[src/rtl/gf2_31_pkg.sv]
// Shared field definitions for the GF(2^31) step generator, h(x) = x^31 + x^13 + x^8 + x^3 + 1.
package gf2_31_pkg;

  localparam int GF_M   = 31;
  localparam int GF_EXT = 4;

  // h(x) with the leading x^31 term removed
  localparam logic [GF_M-1:0] H_LOW = 31'h0000_2109;

  typedef enum logic {
    PAUSE = 1'b0,
    RUN   = 1'b1
  } fsm_t;

endpackage

[src/rtl/gf2_poly_mod_35.sv]
// Combinational reduction of a 35-bit polynomial modulo h(x) down to 31 bits.
module gf2_poly_mod_35
  import gf2_31_pkg::*;
(
  input  logic [GF_M+GF_EXT-1:0] poly,
  output logic [GF_M-1:0]        rem
);

  // Each overflow bit x^(31+k) folds to x^k * H_LOW; H_LOW has degree 13, so one pass suffices.
  logic [GF_M-1:0] term [GF_EXT+1];

  assign term[0] = poly[GF_M-1:0];

  for (genvar gi = 0; gi < GF_EXT; gi++) begin : g_fold
    assign term[gi+1] = term[gi] ^ (poly[GF_M+gi] ? (H_LOW << gi) : '0);
  end

  assign rem = term[GF_EXT];

endmodule

[src/rtl/gf2_31_step_gen.sv]
// Streaming PRNG: each accepted sample advances s <= s * x^4 mod h(x); seed load and sample counter.
module gf2_31_step_gen
  import gf2_31_pkg::*;
#(
  parameter logic [GF_M-1:0] RESET_SEED = 31'd1,
  parameter int              COUNT_W    = 32
) (
  input  logic               clk,
  input  logic               rst,
  input  logic               en_i,
  input  logic               seed_valid_i,
  input  logic [GF_M-1:0]    seed_i,
  output logic               seed_ready_o,
  output logic               seed_err_o,
  output logic               out_valid_o,
  input  logic               out_ready_i,
  output logic [GF_M-1:0]    out_data_o,
  output logic [COUNT_W-1:0] out_count_o
);

  if (RESET_SEED == '0) begin : g_bad_seed
    $error("RESET_SEED must be nonzero: zero is a fixed point of the step map");
  end

  fsm_t               state_reg, state_next;
  logic [GF_M-1:0]    s_reg, s_next;
  logic [COUNT_W-1:0] count_reg, count_next;
  logic               seed_err_reg, seed_err_next;
  logic               valid_reg;
  logic [GF_M-1:0]    s_stepped;
  logic               handshake;

  gf2_poly_mod_35 u_mod (
    .poly ({s_reg, {GF_EXT{1'b0}}}),
    .rem  (s_stepped)
  );

  assign handshake = valid_reg && out_ready_i;

  always_comb begin
    state_next    = state_reg;
    s_next        = s_reg;
    count_next    = count_reg;
    seed_err_next = 1'b0;
    case (state_reg)
      PAUSE: begin
        if (seed_valid_i) begin
          if (seed_i != '0) begin
            s_next     = seed_i;
            count_next = '0;
          end else begin
            seed_err_next = 1'b1;
          end
        end
        state_next = en_i ? RUN : PAUSE;
      end
      RUN: begin
        // A presented sample is held until taken; en_i only matters at the handshake.
        if (handshake) begin
          s_next     = s_stepped;
          count_next = count_reg + {{(COUNT_W-1){1'b0}}, 1'b1};
          state_next = en_i ? RUN : PAUSE;
        end
      end
      default: state_next = PAUSE;
    endcase
  end

  always_ff @(posedge clk or posedge rst) begin
    if (rst) begin
      state_reg    <= PAUSE;
      s_reg        <= RESET_SEED;
      count_reg    <= '0;
      seed_err_reg <= 1'b0;
      valid_reg    <= 1'b0;
    end else begin
      state_reg    <= state_next;
      s_reg        <= s_next;
      count_reg    <= count_next;
      seed_err_reg <= seed_err_next;
      valid_reg    <= (state_next == RUN);
    end
  end

  assign seed_ready_o = (state_reg == PAUSE);
  assign seed_err_o   = seed_err_reg;
  assign out_valid_o  = valid_reg;
  assign out_data_o   = s_reg;
  assign out_count_o  = count_reg;

endmodule

[config.mk]
export PLATFORM = asap7
export DESIGN_NAME = gf2_31_step_gen
export DESIGN_NICKNAME = d
export VERILOG_FILES = /design/src/rtl/gf2_31_pkg.sv /design/src/rtl/gf2_poly_mod_35.sv /design/src/rtl/gf2_31_step_gen.sv
export SDC_FILE = /design/constraint.sdc
export NUM_CORES = 1
export LEC_CHECK = 0
export BUFFER_PORTS_ARGS = -buffer_cell BUFx4_ASAP7_75t_R
export CORE_ASPECT_RATIO = 1.5
export CORE_MARGIN = 2
export CORE_UTILIZATION = 36
export CORNER = BC
export DETAILED_ROUTE_END_ITERATION = 6
export PLACE_DENSITY = 0.62
export SLEW_MARGIN = 20
export SYNTH_ARGS = -nofsm -noshare
export SYNTH_HDL_FRONTEND = slang
export SYNTH_SLANG_ARGS = --single-unit
[constraint.sdc]
# times in ps, capacitances in fF
create_clock -name clk -period 310 [get_ports clk]
set_input_delay 15.5 -clock clk [delete_from_list [all_inputs] [get_ports clk]]
set_output_delay 15.5 -clock clk [all_outputs]
set_load 0.5 [all_outputs]
==> summary.txt, run 1 <==
Status
  – Outcome: complete, no violations

Logic synthesis
  – Post-Syn Instances: 479
  – Async SR Flop Fraction: 1.000
  – Post-Syn Area per Cell: 0.1308 sq um
  – Area contributors post-synth: DFFASRHQNx1 (39%), OA211x2 (6.7%), AO21x1 (6.3%)
  – Synth Cell Area: 62.67 sq um
  – Top FF cell, synth: DFFASRHQNx1
  – Cell taking the most area after synthesis: DFFASRHQNx1
  – Synth Warn #: 1
  – Seq/Total Area, Yosys: 0.3932
  – Synth Register Bits: 65
  – Synth unique cells: 33
  – Post-synth top area share: 0.3932

Worst setup path
  – CP Cell Sequence: OR5x1, OR4x1, OR3x1, OA211x2, AO21x2
  – Worst setup path class: reg -> reg
  – Worst Path Arrival: between 200 and 300 ps
  – Setup slack, reg-to-reg: 60 ps
  – Cells on worst reg2reg path: 5
  – Critical path's largest stage delay: between 60 and 70 ps
  – Data required, critical path: 353 ps
  – Reg2Reg Launch Point: out_count_o[3]$_DFFE_PP0P_
  – Startpoint types: flip-flop
  – Max FO, Critical Path: 8
  – Critical-path top delay cell: DFFASRHQNx1
  – Worst reg2reg path endpoint: out_count_o[23]$_DFFE_PP0P_
  – CP Capture Type: flip-flop
  – Crit path from: out_count_o[3]$_DFFE_PP0P_

Die
  – DIE WIDTH: roughly 15 um
  – Core Box Area: 170.3 sq um
  – Standard-cell row count: 59
  – Initial core utilization: 0.3679
  – DIE HEIGHT: between 20 and 25 um
  – Full die area: 297.8 sq um
  – Io pins: 102

Clock tree
  – Htree depth: 3
  – Root Buffer Master: BUFx4
  – Clk buf depth: 2
  – CTS hold repair buffers: 23
  – Total clock sinks: 65
  – # Post-CTS Setup Buffers: 0
  – Clk Latency, worst-skew pair: between 40 and 50 ps
  – # resized after CTS: 0
  – CTS clock-pin slew for the worst setup and hold paths: 20 ps
  – Total CTS buffers: 9
  – CTS tree: done

Routing
  – DR pass1 iterations: 3
  – Via count: 5,179
  – Vias per Instance: 6.674
  – Per-cell routed wire length: approximately 2.2 um
  – Remaining antenna violation count: 0
  – M3 WL: 926 um
  – DRC Markers: 0
  – DR top layer: M5
  – 1st-iter DRT viols: approximately 110
  – Final WL: 1741 um
  – Length of routed wiring on M2: 615 um
  – DR WL M4: 133 um

STA
  – Final hold violations: 0
  – Max Slew Vio Count: 0
  – RSZ-0062 raised after global routing: false
  – Min cycle time layout: around 250 ps
  – Post-route setup TNS: 0 ps
  – Worst Skew: 3.805 ps
  – Fmax: 4.002 GHz
  – Final setup viols: 0
  – Final period util: 0.8060
  – Worst slew margin: 0.4873
  – Slew @ Worst Pin: approximately 160 ps

Final layout
  – Proportion of layout cells with a drive suffix above 1: 0.3997
  – Area taken by multi-input logic gates: 31.99 sq um
  – Register area: 24.64 sq um
  – Layout area overhead: 29.13%
  – Final nets: 689
  – Fill cell count: 966
  – # diodes: 0

Placement
  – I/O Buffers: 101
  – Routability cong.: 0.5602
  – HPWL Detailed: 1276 um

Worst hold path
  – Worst hold stages: 3
  – Hold Startpoint: out_ready_i
  – HP Class: in -> reg
  – Hold endpoint: out_count_o[7]$_DFFE_PP0P_

Power
  – Peak VDD IR: between 0.005 and 0.006 V
  – Pwr per Cell Area: 14,290 nW/um^2
  – Total Power: 0.001156 W
  – Leak Pwr: 41.92 nW

Job
  – # Max-Cap Violations: 0

Global route
  – Gr usage total: 0.07109
  – Largest net degree at the start of global routing: 62
  – Vias in the first global route: around 5,000
  – First-pass GRT wire length: 2713 um
  – Global route overflow: 0
power breakdown:
| part | internal, W | switching [W] |
|---|---|---|
| clock network | 0.000123 | 0.000131 |
| logic | 0.000296 | 0.000176 |
| registers | 0.000344 | 0.0000863 |
cells in the final DEF, fill, tap and decap left out, types with 2 or more instances in the layout:
cell type	count
BUFx12	2
AO22x1	5
OR5x1	8
OR4x1	21
NOR3x1	3
AND5x1	2
AO21x2	2
OR2x2	8
AO221x1	2
OAI21x1	10
AOI21x1	22
AO211x2	4
OA21x2	32
OA211x2	36
INVx5	2
AND3x1	5
DFFASRHQNx1	65
INVx3	3
AND4x1	7
OR4x2	2
NAND2x1	23
NOR2x1	19
OR3x1	17
TIEHIx1	65
AO21x1	45
INVx1	74
BUFx2	24
AND2x2	13
XOR2x2	12
BUFx4	110
BUFx3	8
cell families after synthesis:
group / after synthesis / synth area share
AOI/OAI and AO/OA: 161 / 0.2818
xor gates and xnor gates: 12 / 0.03071
buffers and inverters: 110 / 0.09563
DFF: 65 / 0.3932
other: 1 / 0.0006980
and+or+nand+nor: 130 / 0.1980
worst max path at each step:
stage,end,slack (ps),depth (start not counted)
after floorplan,out_count_o[20]$_DFFE_PP0P_,84,6
after global placement,out_count_o[23]$_DFFE_PP0P_,68,5
after detailed placement,out_count_o[23]$_DFFE_PP0P_,65,5
after CTS,out_count_o[23]$_DFFE_PP0P_,61,5
after global routing,out_count_o[29]$_DFFE_PP0P_,55,5
final,out_count_o[23]$_DFFE_PP0P_,60,5
registers in the layout (all words and copies together) (netlist names):
name         cells
out_count_o     32
out_data_o      31
out_valid_o      1
seed_err_o       1
final cells by class:
type                            count  share of cell area
Multi-Input combinational cell    303              0.3953
Sequential cell                    65              0.3045
Timing Repair Buffer              134              0.1595
Tap cell                          118             0.04252
Inverter                           75             0.04072
Tie cell                           65             0.03514
Clock buffer                       11             0.01712
Clock inverter                      5            0.005225
metal layers:
layer / track usage / up-vias
M1: - / 1942
M4: 0.01969 / 61
M6: 0 / 0
M5: 0.02049 / 0
M2: 0.1489 / 2890
M7: 0 / -
M3: 0.1545 / 286
cells in the mapped netlist, types with 2 or more instances:
library cell	n
AO22x1	5
NOR3x1	3
OR3x1	17
NOR2x1	19
NAND2x1	23
AND4x1	7
OA21x2	32
AO221x1	2
OAI21x1	10
XOR2x2	12
OA211x2	36
INVx1	75
AO21x1	45
AOI21x1	22
OR4x2	2
BUFx6f	2
AND2x2	13
OR5x1	8
OR2x2	8
AO211x2	4
AO21x2	2
AND5x1	2
AND3x1	5
DFFASRHQNx1	65
OR4x1	21
BUFx2	32
through the flow:
stage / cell area, sq um / util / instances / hold slack (ps) / worst slack [ps]
6_report: 80.92 / 0.4751 / 776 / 2.851 / 60.15
3_3_place_gp: 77.36 / 0.4542 / 736 / 34.39 / 68.45
5_1_grt: 80.92 / 0.4751 / 776 / 1.891 / 54.64
4_1_cts: 80.85 / 0.4747 / 775 / 2.190 / 61.11
3_5_place_dp: 77.36 / 0.4542 / 736 / 34.30 / 65.13
2_1_floorplan: 65.46 / - / 543 / 14.83 / 84.26
critical path: cells and delay by family (launching register included):
family          cells  cell delay (ps)
compound gates      2               44
flops               1               61
simple gates        3              139
No activity file was read; power rests on OpenSTA's default activity.
==> inputs of run 2 (changes only) <==
==> constraint.sdc (replaced) <==
# times in ps, capacitances in fF
create_clock -name clk -period 260 [get_ports clk]
set_input_delay 13 -clock clk [delete_from_list [all_inputs] [get_ports clk]]
set_output_delay 13 -clock clk [all_outputs]
set_load 0.5 [all_outputs]
==> run 2 against run 1 <==
Effect of this change:
- maximum frequency rose by 2.8%
- count of clock-buffer cells in the layout rose by 4
- die area did not move
- wire length fell by 0.80%
- first-iteration DRC count rose by 21%
- setup slack got worse by 43 ps
- register-to-register slack got worse by 43 ps
- cell area rose by 0.99%
- hold slack got worse by 0.90 ps
- global-route usage fell by 0.10 points
- largest cell class unchanged
- highest routed layer unchanged
==> summary.txt, run 2 (synthesis results as in run 1) <==
Status
  – Outcome: complete, no violations

Worst setup path
  – Reg2Reg Launch Point: out_count_o[0]$_DFFE_PP0P_
  – Critical path's largest stage delay: 61 ps (about the same)
  – Data required, critical path: 294 ps (-59 ps)
  – CP Capture Type: flip-flop
  – WP buf/inv: 0 (unchanged)
  – CP top delay family: simple AND/OR/NAND/NOR gates
  – Startpoint types: flip-flop
  – Setup slack, reg-to-reg: 17 ps (-43 ps)
  – Worst reg2reg path endpoint: out_count_o[20]$_DFFE_PP0P_
  – Cells on worst reg2reg path: 5 (unchanged)
  – Worst setup path class: reg -> reg
  – Critical path depth in cells: 5 (unchanged)
  – Worst Path Arrival: 277 ps (-16 ps)
  – Critical-path top delay cell: OR5x1
  – CP Cell Sequence: OR3x1, OR5x1, NOR2x1, AND5x1, AO221x1
  – Max FO, Critical Path: 9 (+1)

Die
  – Io pins: 102 (unchanged)
  – DIE HEIGHT: 20.16 um (unchanged)
  – DIE WIDTH: 14.77 um (unchanged)
  – Initial core utilization: 0.3679 (unchanged)
  – Full die area: 297.8 sq um (unchanged)
  – Core Box Area: 170.3 sq um (unchanged)
  – Standard-cell row count: 59 (unchanged)

Job
  – # Max-Cap Violations: 0 (unchanged)

Final layout
  – Commonest non-fill, non-tap cells in the layout: BUFx4 (110), INVx1 (74), DFFASRHQNx1 (65), TIEHIx1 (65), AO21x1 (45)
  – Fill cell count: 935 (-3.2%)
  – # diodes: 0 (unchanged)
  – Finished Core Util: 0.4798 (+0.004708)
  – Layout area overhead: 30.41%
  – Commonest non-fill, non-tap cell in the layout: BUFx4
  – Proportion of layout cells with a drive suffix above 1: 0.4060 (+0.006319)
  – Max reg flops: 32 (unchanged)
  – Final nets: 696 (+1.0%)

Routing
  – DR pass1 iterations: 3 (unchanged)
  – Per-cell routed wire length: 2.206 um (-1.7%)
  – Remaining antenna violation count: 0 (unchanged)
  – Vias per Instance: 6.646 (-0.42%)
  – 1st-iter DRT viols: 128 (+21%)
  – Final WL: 1727 um (-0.80%)
  – Via count: 5,204 (+0.48%)
  – DRC Markers: 0 (unchanged)

Placement
  – HPWL Detailed: 1286 um (+0.78%)
  – Post-placement setup slack: 21.53 ps (-43.60 ps)
  – Routability cong.: 0.5631 (+0.52%)
  – I/O Buffers: 101 (unchanged)

Power
  – Leak Pwr: 42.68 nW (+1.8%)
  – Peak VDD IR: 0.004848 V (-3.8%)
  – Pwr per Cell Area: 17,150 nW/um^2 (+20%)
  – Total Power: 0.001401 W (+21%)

Clock tree
  – Clk Latency, worst-skew pair: 47 ps (about the same)
  – Total CTS buffers: 9 (unchanged)
  – Htree depth: 3 (unchanged)
  – Total clock sinks: 65 (unchanged)
  – # Post-CTS Setup Buffers: 0 (unchanged)
  – CTS clock-pin slew for the worst setup and hold paths: 17 ps (-3 ps)
  – Clk buf depth: 2 (unchanged)
  – CTS tree: done
  – Root Buffer Master: BUFx4

STA
  – Worst slew margin: 0.6060 (+0.1187)
  – Slew @ Worst Pin: 126.1 ps (-37.98 ps)
  – Min cycle time layout: 243.0 ps (-6.882 ps)
  – Final hold violations: 0 (unchanged)
  – Final setup viols: 0 (unchanged)
  – Final setup margin: 17.04 ps (-43.12 ps)
  – Max Slew Vio Count: 0 (unchanged)
  – Post-route setup TNS: 0 ps (unchanged)
  – Worst Skew: 3.154 ps (-0.6519 ps)
  – RSZ-0062 raised after global routing: false
  – Fmax: 4.116 GHz (+2.8%)
  – Worst hold margin: 1.950 ps (-0.9019 ps)
  – Final period util: 0.9345 (+0.1285)

Global route
  – Vias in the first global route: 4,850 (-2.5%)
  – First-pass GRT wire length: 2689 um (-0.88%)
  – Largest net degree at the start of global routing: 53 (-15%)
  – Global route overflow: 0 (unchanged)
  – Gr usage total: 0.07008 (-0.001012)

Worst hold path
  – HP Class: in -> async
[run 2: how the worst max path moves through the flow]
| stage | startpoint | to | slack, ps |
|---|---|---|---|
| after floorplan | out_count_o[5]$_DFFE_PP0P_ | out_count_o[20]$_DFFE_PP0P_ | 34 |
| after global placement | out_count_o[6]$_DFFE_PP0P_ | out_count_o[20]$_DFFE_PP0P_ | 25 |
| after detailed placement | out_count_o[6]$_DFFE_PP0P_ | out_count_o[20]$_DFFE_PP0P_ | 22 |
| after CTS | out_count_o[6]$_DFFE_PP0P_ | out_count_o[20]$_DFFE_PP0P_ | 18 |
| after global routing | out_count_o[0]$_DFFE_PP0P_ | out_count_o[20]$_DFFE_PP0P_ | 12 |
| final | out_count_o[0]$_DFFE_PP0P_ | out_count_o[20]$_DFFE_PP0P_ | 17 |
[run 2: stage by stage]
step | std cells | cell area (sq um)
after detailed placement | 743 | 78.03
after global placement | 743 | 78.03
after floorplan | 543 | 65.46
after global routing | 783 | 81.72
after CTS | 783 | 81.72
final | 783 | 81.72
[run 2: final cells by class]
cell class | instances | area, sq um | area share
clock inverters | 1 | 0.07290 | 0.0008921
flip-flops and latches | 65 | 24.64 | 0.3015
clock buffers | 15 | 1.866 | 0.02284
inverters | 75 | 3.295 | 0.04032
tie cells | 65 | 2.843 | 0.03479
multi-input cells | 303 | 31.99 | 0.3914
repair buffers | 141 | 13.57 | 0.1661
well taps | 118 | 3.441 | 0.04211
[run 2: routing by layer]
layer,global-route usage,vias to the layer above,wire length [um]
M6,0,0,0
M4,0.01647,66,137
M5,0.02433,0,73
M1,-,1956,-
M2,0.1476,2866,608
M3,0.1507,316,908
M7,0,-,0
[run 2: timing repair]
| action | 4_1_cts | 5_1_grt |
|---|---|---|
| endpoints found under the hold margin | 51 | 0 |
| hold buffers | 24 | 0 |
| gates resized for setup | 0 | 0 |
[run 2: power by group]
part	switching [W]	total (W)	internal (W)	leakage, nW
sequential	0.0000911	0.000502	0.000411	7.30
combinational	0.000223	0.000587	0.000364	33.8
clock	0.000138	0.000313	0.000175	1.54
[run 2: worst register-to-register path, stage delays in order (launching register included)]
cell	delay, ps
DFFASRHQNx1	56
OR3x1	44
OR5x1	62
NOR2x1	20
AND5x1	31
AO221x1	17
==> inputs of run 3 (changes only) <==
--- a/config.mk
+++ b/config.mk
@@ -11,8 +11,10 @@
 export CORE_UTILIZATION = 36
 export CORNER = BC
 export DETAILED_ROUTE_END_ITERATION = 6
-export PLACE_DENSITY = 0.62
+export PLACE_DENSITY = 0.61
 export SLEW_MARGIN = 20
 export SYNTH_ARGS = -nofsm -noshare
 export SYNTH_HDL_FRONTEND = slang
+export SYNTH_HIERARCHICAL = 1
+export SYNTH_MINIMUM_KEEP_SIZE = 0
 export SYNTH_SLANG_ARGS = --single-unit
==> run 3 against run 2 <==
Effect of this change:
- die area increased by 6.3%
- sequential share of layout area decreased by 0.94 points
- wire length increased by 16%
- count of clock-buffer cells in the layout decreased by 2
- critical endpoint is now out_count_o[18]$_DFFE_PP0P_
- non-clock buffer count decreased by 12
- via count increased by 13%
- total power decreased by 17%
- first-iteration DRC count increased by 24%
- combinational power decreased by 15%
- flip-flop and latch count unchanged
- synthesized cell count increased by 14%
==> summary.txt, run 3 <==
Status
  – Outcome: complete, no violations

Placement
  – HPWL Detailed: 1465 um (+14%)
  – I/O Buffers: 101 (unchanged)
  – Routability cong.: 0.5115 (-9.2%)

Final layout
  – Proportion of layout cells with a drive suffix above 1: 0.3095 (-0.09656)
  – Final nets: 730 (+4.9%)
  – # diodes: 0 (unchanged)
  – Max reg flops: 32 (unchanged)
  – Area taken by multi-input logic gates: 35.49 sq um (+11%)
  – Commonest non-fill, non-tap cell in the layout: BUFx4
  – Layout area overhead: 24.35%
  – Register area: 24.64 sq um (unchanged)
  – Fill cell count: 1,013 (+8.3%)
  – Commonest non-fill, non-tap cells in the layout: BUFx4 (110), AO21x1 (81), OR3x1 (74)

Logic synthesis
  – Post-Syn Area per Cell: 0.1240 sq um (-5.2%)
  – Top cells by count, synth: AO21x1 (81), OR3x1 (74), INVx1 (72)
  – Complex-gate fraction of the synthesized area: 0.2242 (-0.05760)
  – Cell taking the most area after synthesis: DFFASRHQNx1
  – Synth Register Bits: 65 (unchanged)
  – Area share of and/or/nand/nor cells after synthesis: 0.2560 (+0.05796)
  – Xor and xnor area share after synthesis: 0.04298 (+0.01227)
  – Synth Cell Area: 67.84 sq um (+8.3%)
  – Seq/Total Area, Yosys: 0.3632 (-0.03000)
  – Largest family of logic cells by synthesized area: simple AND/OR/NAND/NOR gates
  – Top FF cell, synth: DFFASRHQNx1
  – Synth unique cells: 31 (-6.1%)
  – Post-Syn Instances: 547 (+14%)
  – Adder-Cell Fraction of Synth Area: 0 (unchanged)
  – Async SR Flop Fraction: 1.000 (unchanged)
  – Area contributors post-synth: DFFASRHQNx1 (36%), AO21x1 (10%), OR3x1 (9.5%)
  – Count leader, synth: AO21x1
  – Post-synth top area share: 0.3632 (-0.03000)
  – Synth Warn #: 33 (+32)

Clock tree
  – CTS tree: done
  – Total CTS buffers: 9 (unchanged)
  – Total clock sinks: 65 (unchanged)
  – CTS clock-pin slew for the worst setup and hold paths: 17 ps (about the same)
  – Root Buffer Master: BUFx4
  – Htree depth: 3 (unchanged)
  – Clk buf depth: 2 (unchanged)
  – Clk Latency, worst-skew pair: 47 ps (about the same)
  – # resized after CTS: 0 (unchanged)

Routing
  – DR WL M4: 199 um (+45%)
  – DR pass1 iterations: 4 (+1)
  – Per-cell routed wire length: 2.439 um (+11%)
  – Via count: 5,891 (+13%)
  – M3 WL: 1027 um (+13%)
  – Remaining antenna violation count: 0 (unchanged)
  – DRC Markers: 0 (unchanged)
  – Length of routed wiring on M2: 698 um (+15%)
  – Vias per Instance: 7.184 (+8.1%)
  – DR top layer: M5
  – Final WL: 2000 um (+16%)
  – 1st-iter DRT viols: 159 (+24%)

STA
  – Final period util: 0.9162 (-0.01831)
  – Worst slew margin: 0.5440 (-0.06199)
  – Worst Skew: 3.469 ps (+0.3157 ps)
  – Fmax: 4.198 GHz (+2.0%)
  – RSZ-0062 raised after global routing: false
  – Max Slew Vio Count: 0 (unchanged)
  – Slew @ Worst Pin: 145.9 ps (+19.84 ps)
  – Post-route setup TNS: 0 ps (unchanged)
  – Final hold violations: 0 (unchanged)
  – Min cycle time layout: 238.2 ps (-4.759 ps)
  – Final setup viols: 0 (unchanged)

Power
  – Total Power: 0.001169 W (-17%)
  – Pwr per Cell Area: 13,860 nW/um^2 (-19%)
  – Leak Pwr: 45.45 nW (+6.5%)
  – Peak VDD IR: 0.006104 V (+26%)

Die
  – Initial core utilization: 0.3703 (+0.002370)
  – Core Box Area: 183.2 sq um (+7.6%)
  – Io pins: 102 (unchanged)
  – Full die area: 316.5 sq um (+6.3%)
  – DIE HEIGHT: 20.81 um (+3.2%)
  – Standard-cell row count: 61 (+3.4%)
  – DIE WIDTH: 15.21 um (+3.0%)

Global route
  – Largest net degree at the start of global routing: 78 (+47%)
  – First-pass GRT wire length: 3036 um (+13%)
  – Gr usage total: 0.07526 (+0.005176)
  – Global route overflow: 0 (unchanged)
  – Vias in the first global route: 5,447 (+12%)

Worst setup path
  – Worst setup path class: reg -> reg
  – CP top delay family: simple AND/OR/NAND/NOR gates
  – WP buf/inv: 0 (unchanged)
  – Critical-path top delay cell: DFFASRHQNx1
  – Critical path's largest stage delay: 52 ps (-9 ps)
  – CP Capture Type: flip-flop
  – Data required, critical path: 292 ps (about the same)
  – Worst Path Arrival: 270 ps (-6 ps)
  – Max FO, Critical Path: 9 (unchanged)
  – CP Cell Sequence: OR5x1, OR3x1, OR4x1, OR2x2, OAI21x1
  – Startpoint types: flip-flop

Job
  – # Max-Cap Violations: 0 (unchanged)

Worst hold path
  – HP Class: in -> async
-- run 3: cell count changes after synthesis, moves of 5 or more --
| cell | previous run | this run |
|---|---|---|
| AO32x1 | 0 | 13 |
| NOR2x1 | 19 | 12 |
| AND3x1 | 5 | 13 |
| AO21x1 | 45 | 81 |
| AO22x1 | 5 | 0 |
| NOR3x1 | 3 | 8 |
| OA21x2 | 32 | 3 |
| OR4x1 | 21 | 28 |
| OR3x1 | 17 | 74 |
| NAND2x1 | 23 | 9 |
| AOI21x1 | 22 | 2 |
| BUFx2 | 32 | 57 |
| OA211x2 | 36 | 30 |
-- run 3: final timing paths --
kind,from,end,slack [ps],cells past startpoint
worst max-delay path,out_count_o[5]$_DFFE_PP0P_,out_count_o[18]$_DFFE_PP0P_,22,5
worst min-delay path,rst,out_data_o[26]$_DFFE_PP0P_,0.6,3
worst max register to register,out_count_o[5]$_DFFE_PP0P_,out_count_o[18]$_DFFE_PP0P_,22,5
worst min register to register,out_count_o[30]$_DFFE_PP0P_,out_count_o[30]$_DFFE_PP0P_,55,2
max in group asynchronous,rst,out_count_o[22]$_DFFE_PP0P_,191,4
min in group clk,en_i,out_valid_o$_DFF_PP0_,7,4
-- run 3: repair_timing --
| item | CTS | global route |
|---|---|---|
| setup buffers | 0 | 0 |
| hold endpoints to repair | 29 | 0 |
| hold buffers | 9 | 0 |
-- run 3: area by class of cell --
class | instances | area share
Tie cell | 69 | 0.03578
Timing Repair Buffer | 129 | 0.1524
Clock buffer | 13 | 0.01746
Inverter | 72 | 0.03768
Sequential cell | 65 | 0.2921
Multi-Input combinational cell | 348 | 0.4207
Clock inverter | 2 | 0.001728
Tap cell | 122 | 0.04217
-- run 3: routing by layer --
layer / up-vias / GRT usage
M7: - / 0
M6: 0 / 0
M5: 0 / 0.02339
M4: 59 / 0.02313
M3: 419 / 0.1612
M2: 3270 / 0.1571
M1: 2143 / -
-- run 3: through the flow --
stage	hold WS [ps]	cells	instance area (sq um)	utilization	setup slack (ps)
after floorplan	12.46	614	70.77	-	46.33
final	0.5789	820	84.36	0.4604	21.80
after global routing	0.1808	820	84.36	0.4604	15.85
after CTS	0.4035	820	84.36	0.4604	22.87
after detailed placement	32.70	796	82.09	0.4480	27.85
after global placement	32.51	796	82.09	0.4480	30.71
-- run 3: kinds of logic (layout without fill, tap and decap cells) --
kind of cell	Yosys count	count (layout)
xor+xnor	18	18
buf+inv	132	216
compound gates	148	148
other cells	2	69
simple gates	182	182
flops	65	65
-- run 3: worst reg2reg max path, stage by stage, from the launching register on --
cell,delay (ps)
DFFASRHQNx1,52
OR5x1,48
OR3x1,49
OR4x1,46
OR2x2,23
OAI21x1,6
-- run 3: power breakdown --
part | switching, W | internal (W)
Clock | 0.000138 | 0.000139
Sequential | 0.0000265 | 0.000369
Combinational | 0.000202 | 0.000295
Total | 0.000366 | 0.000803
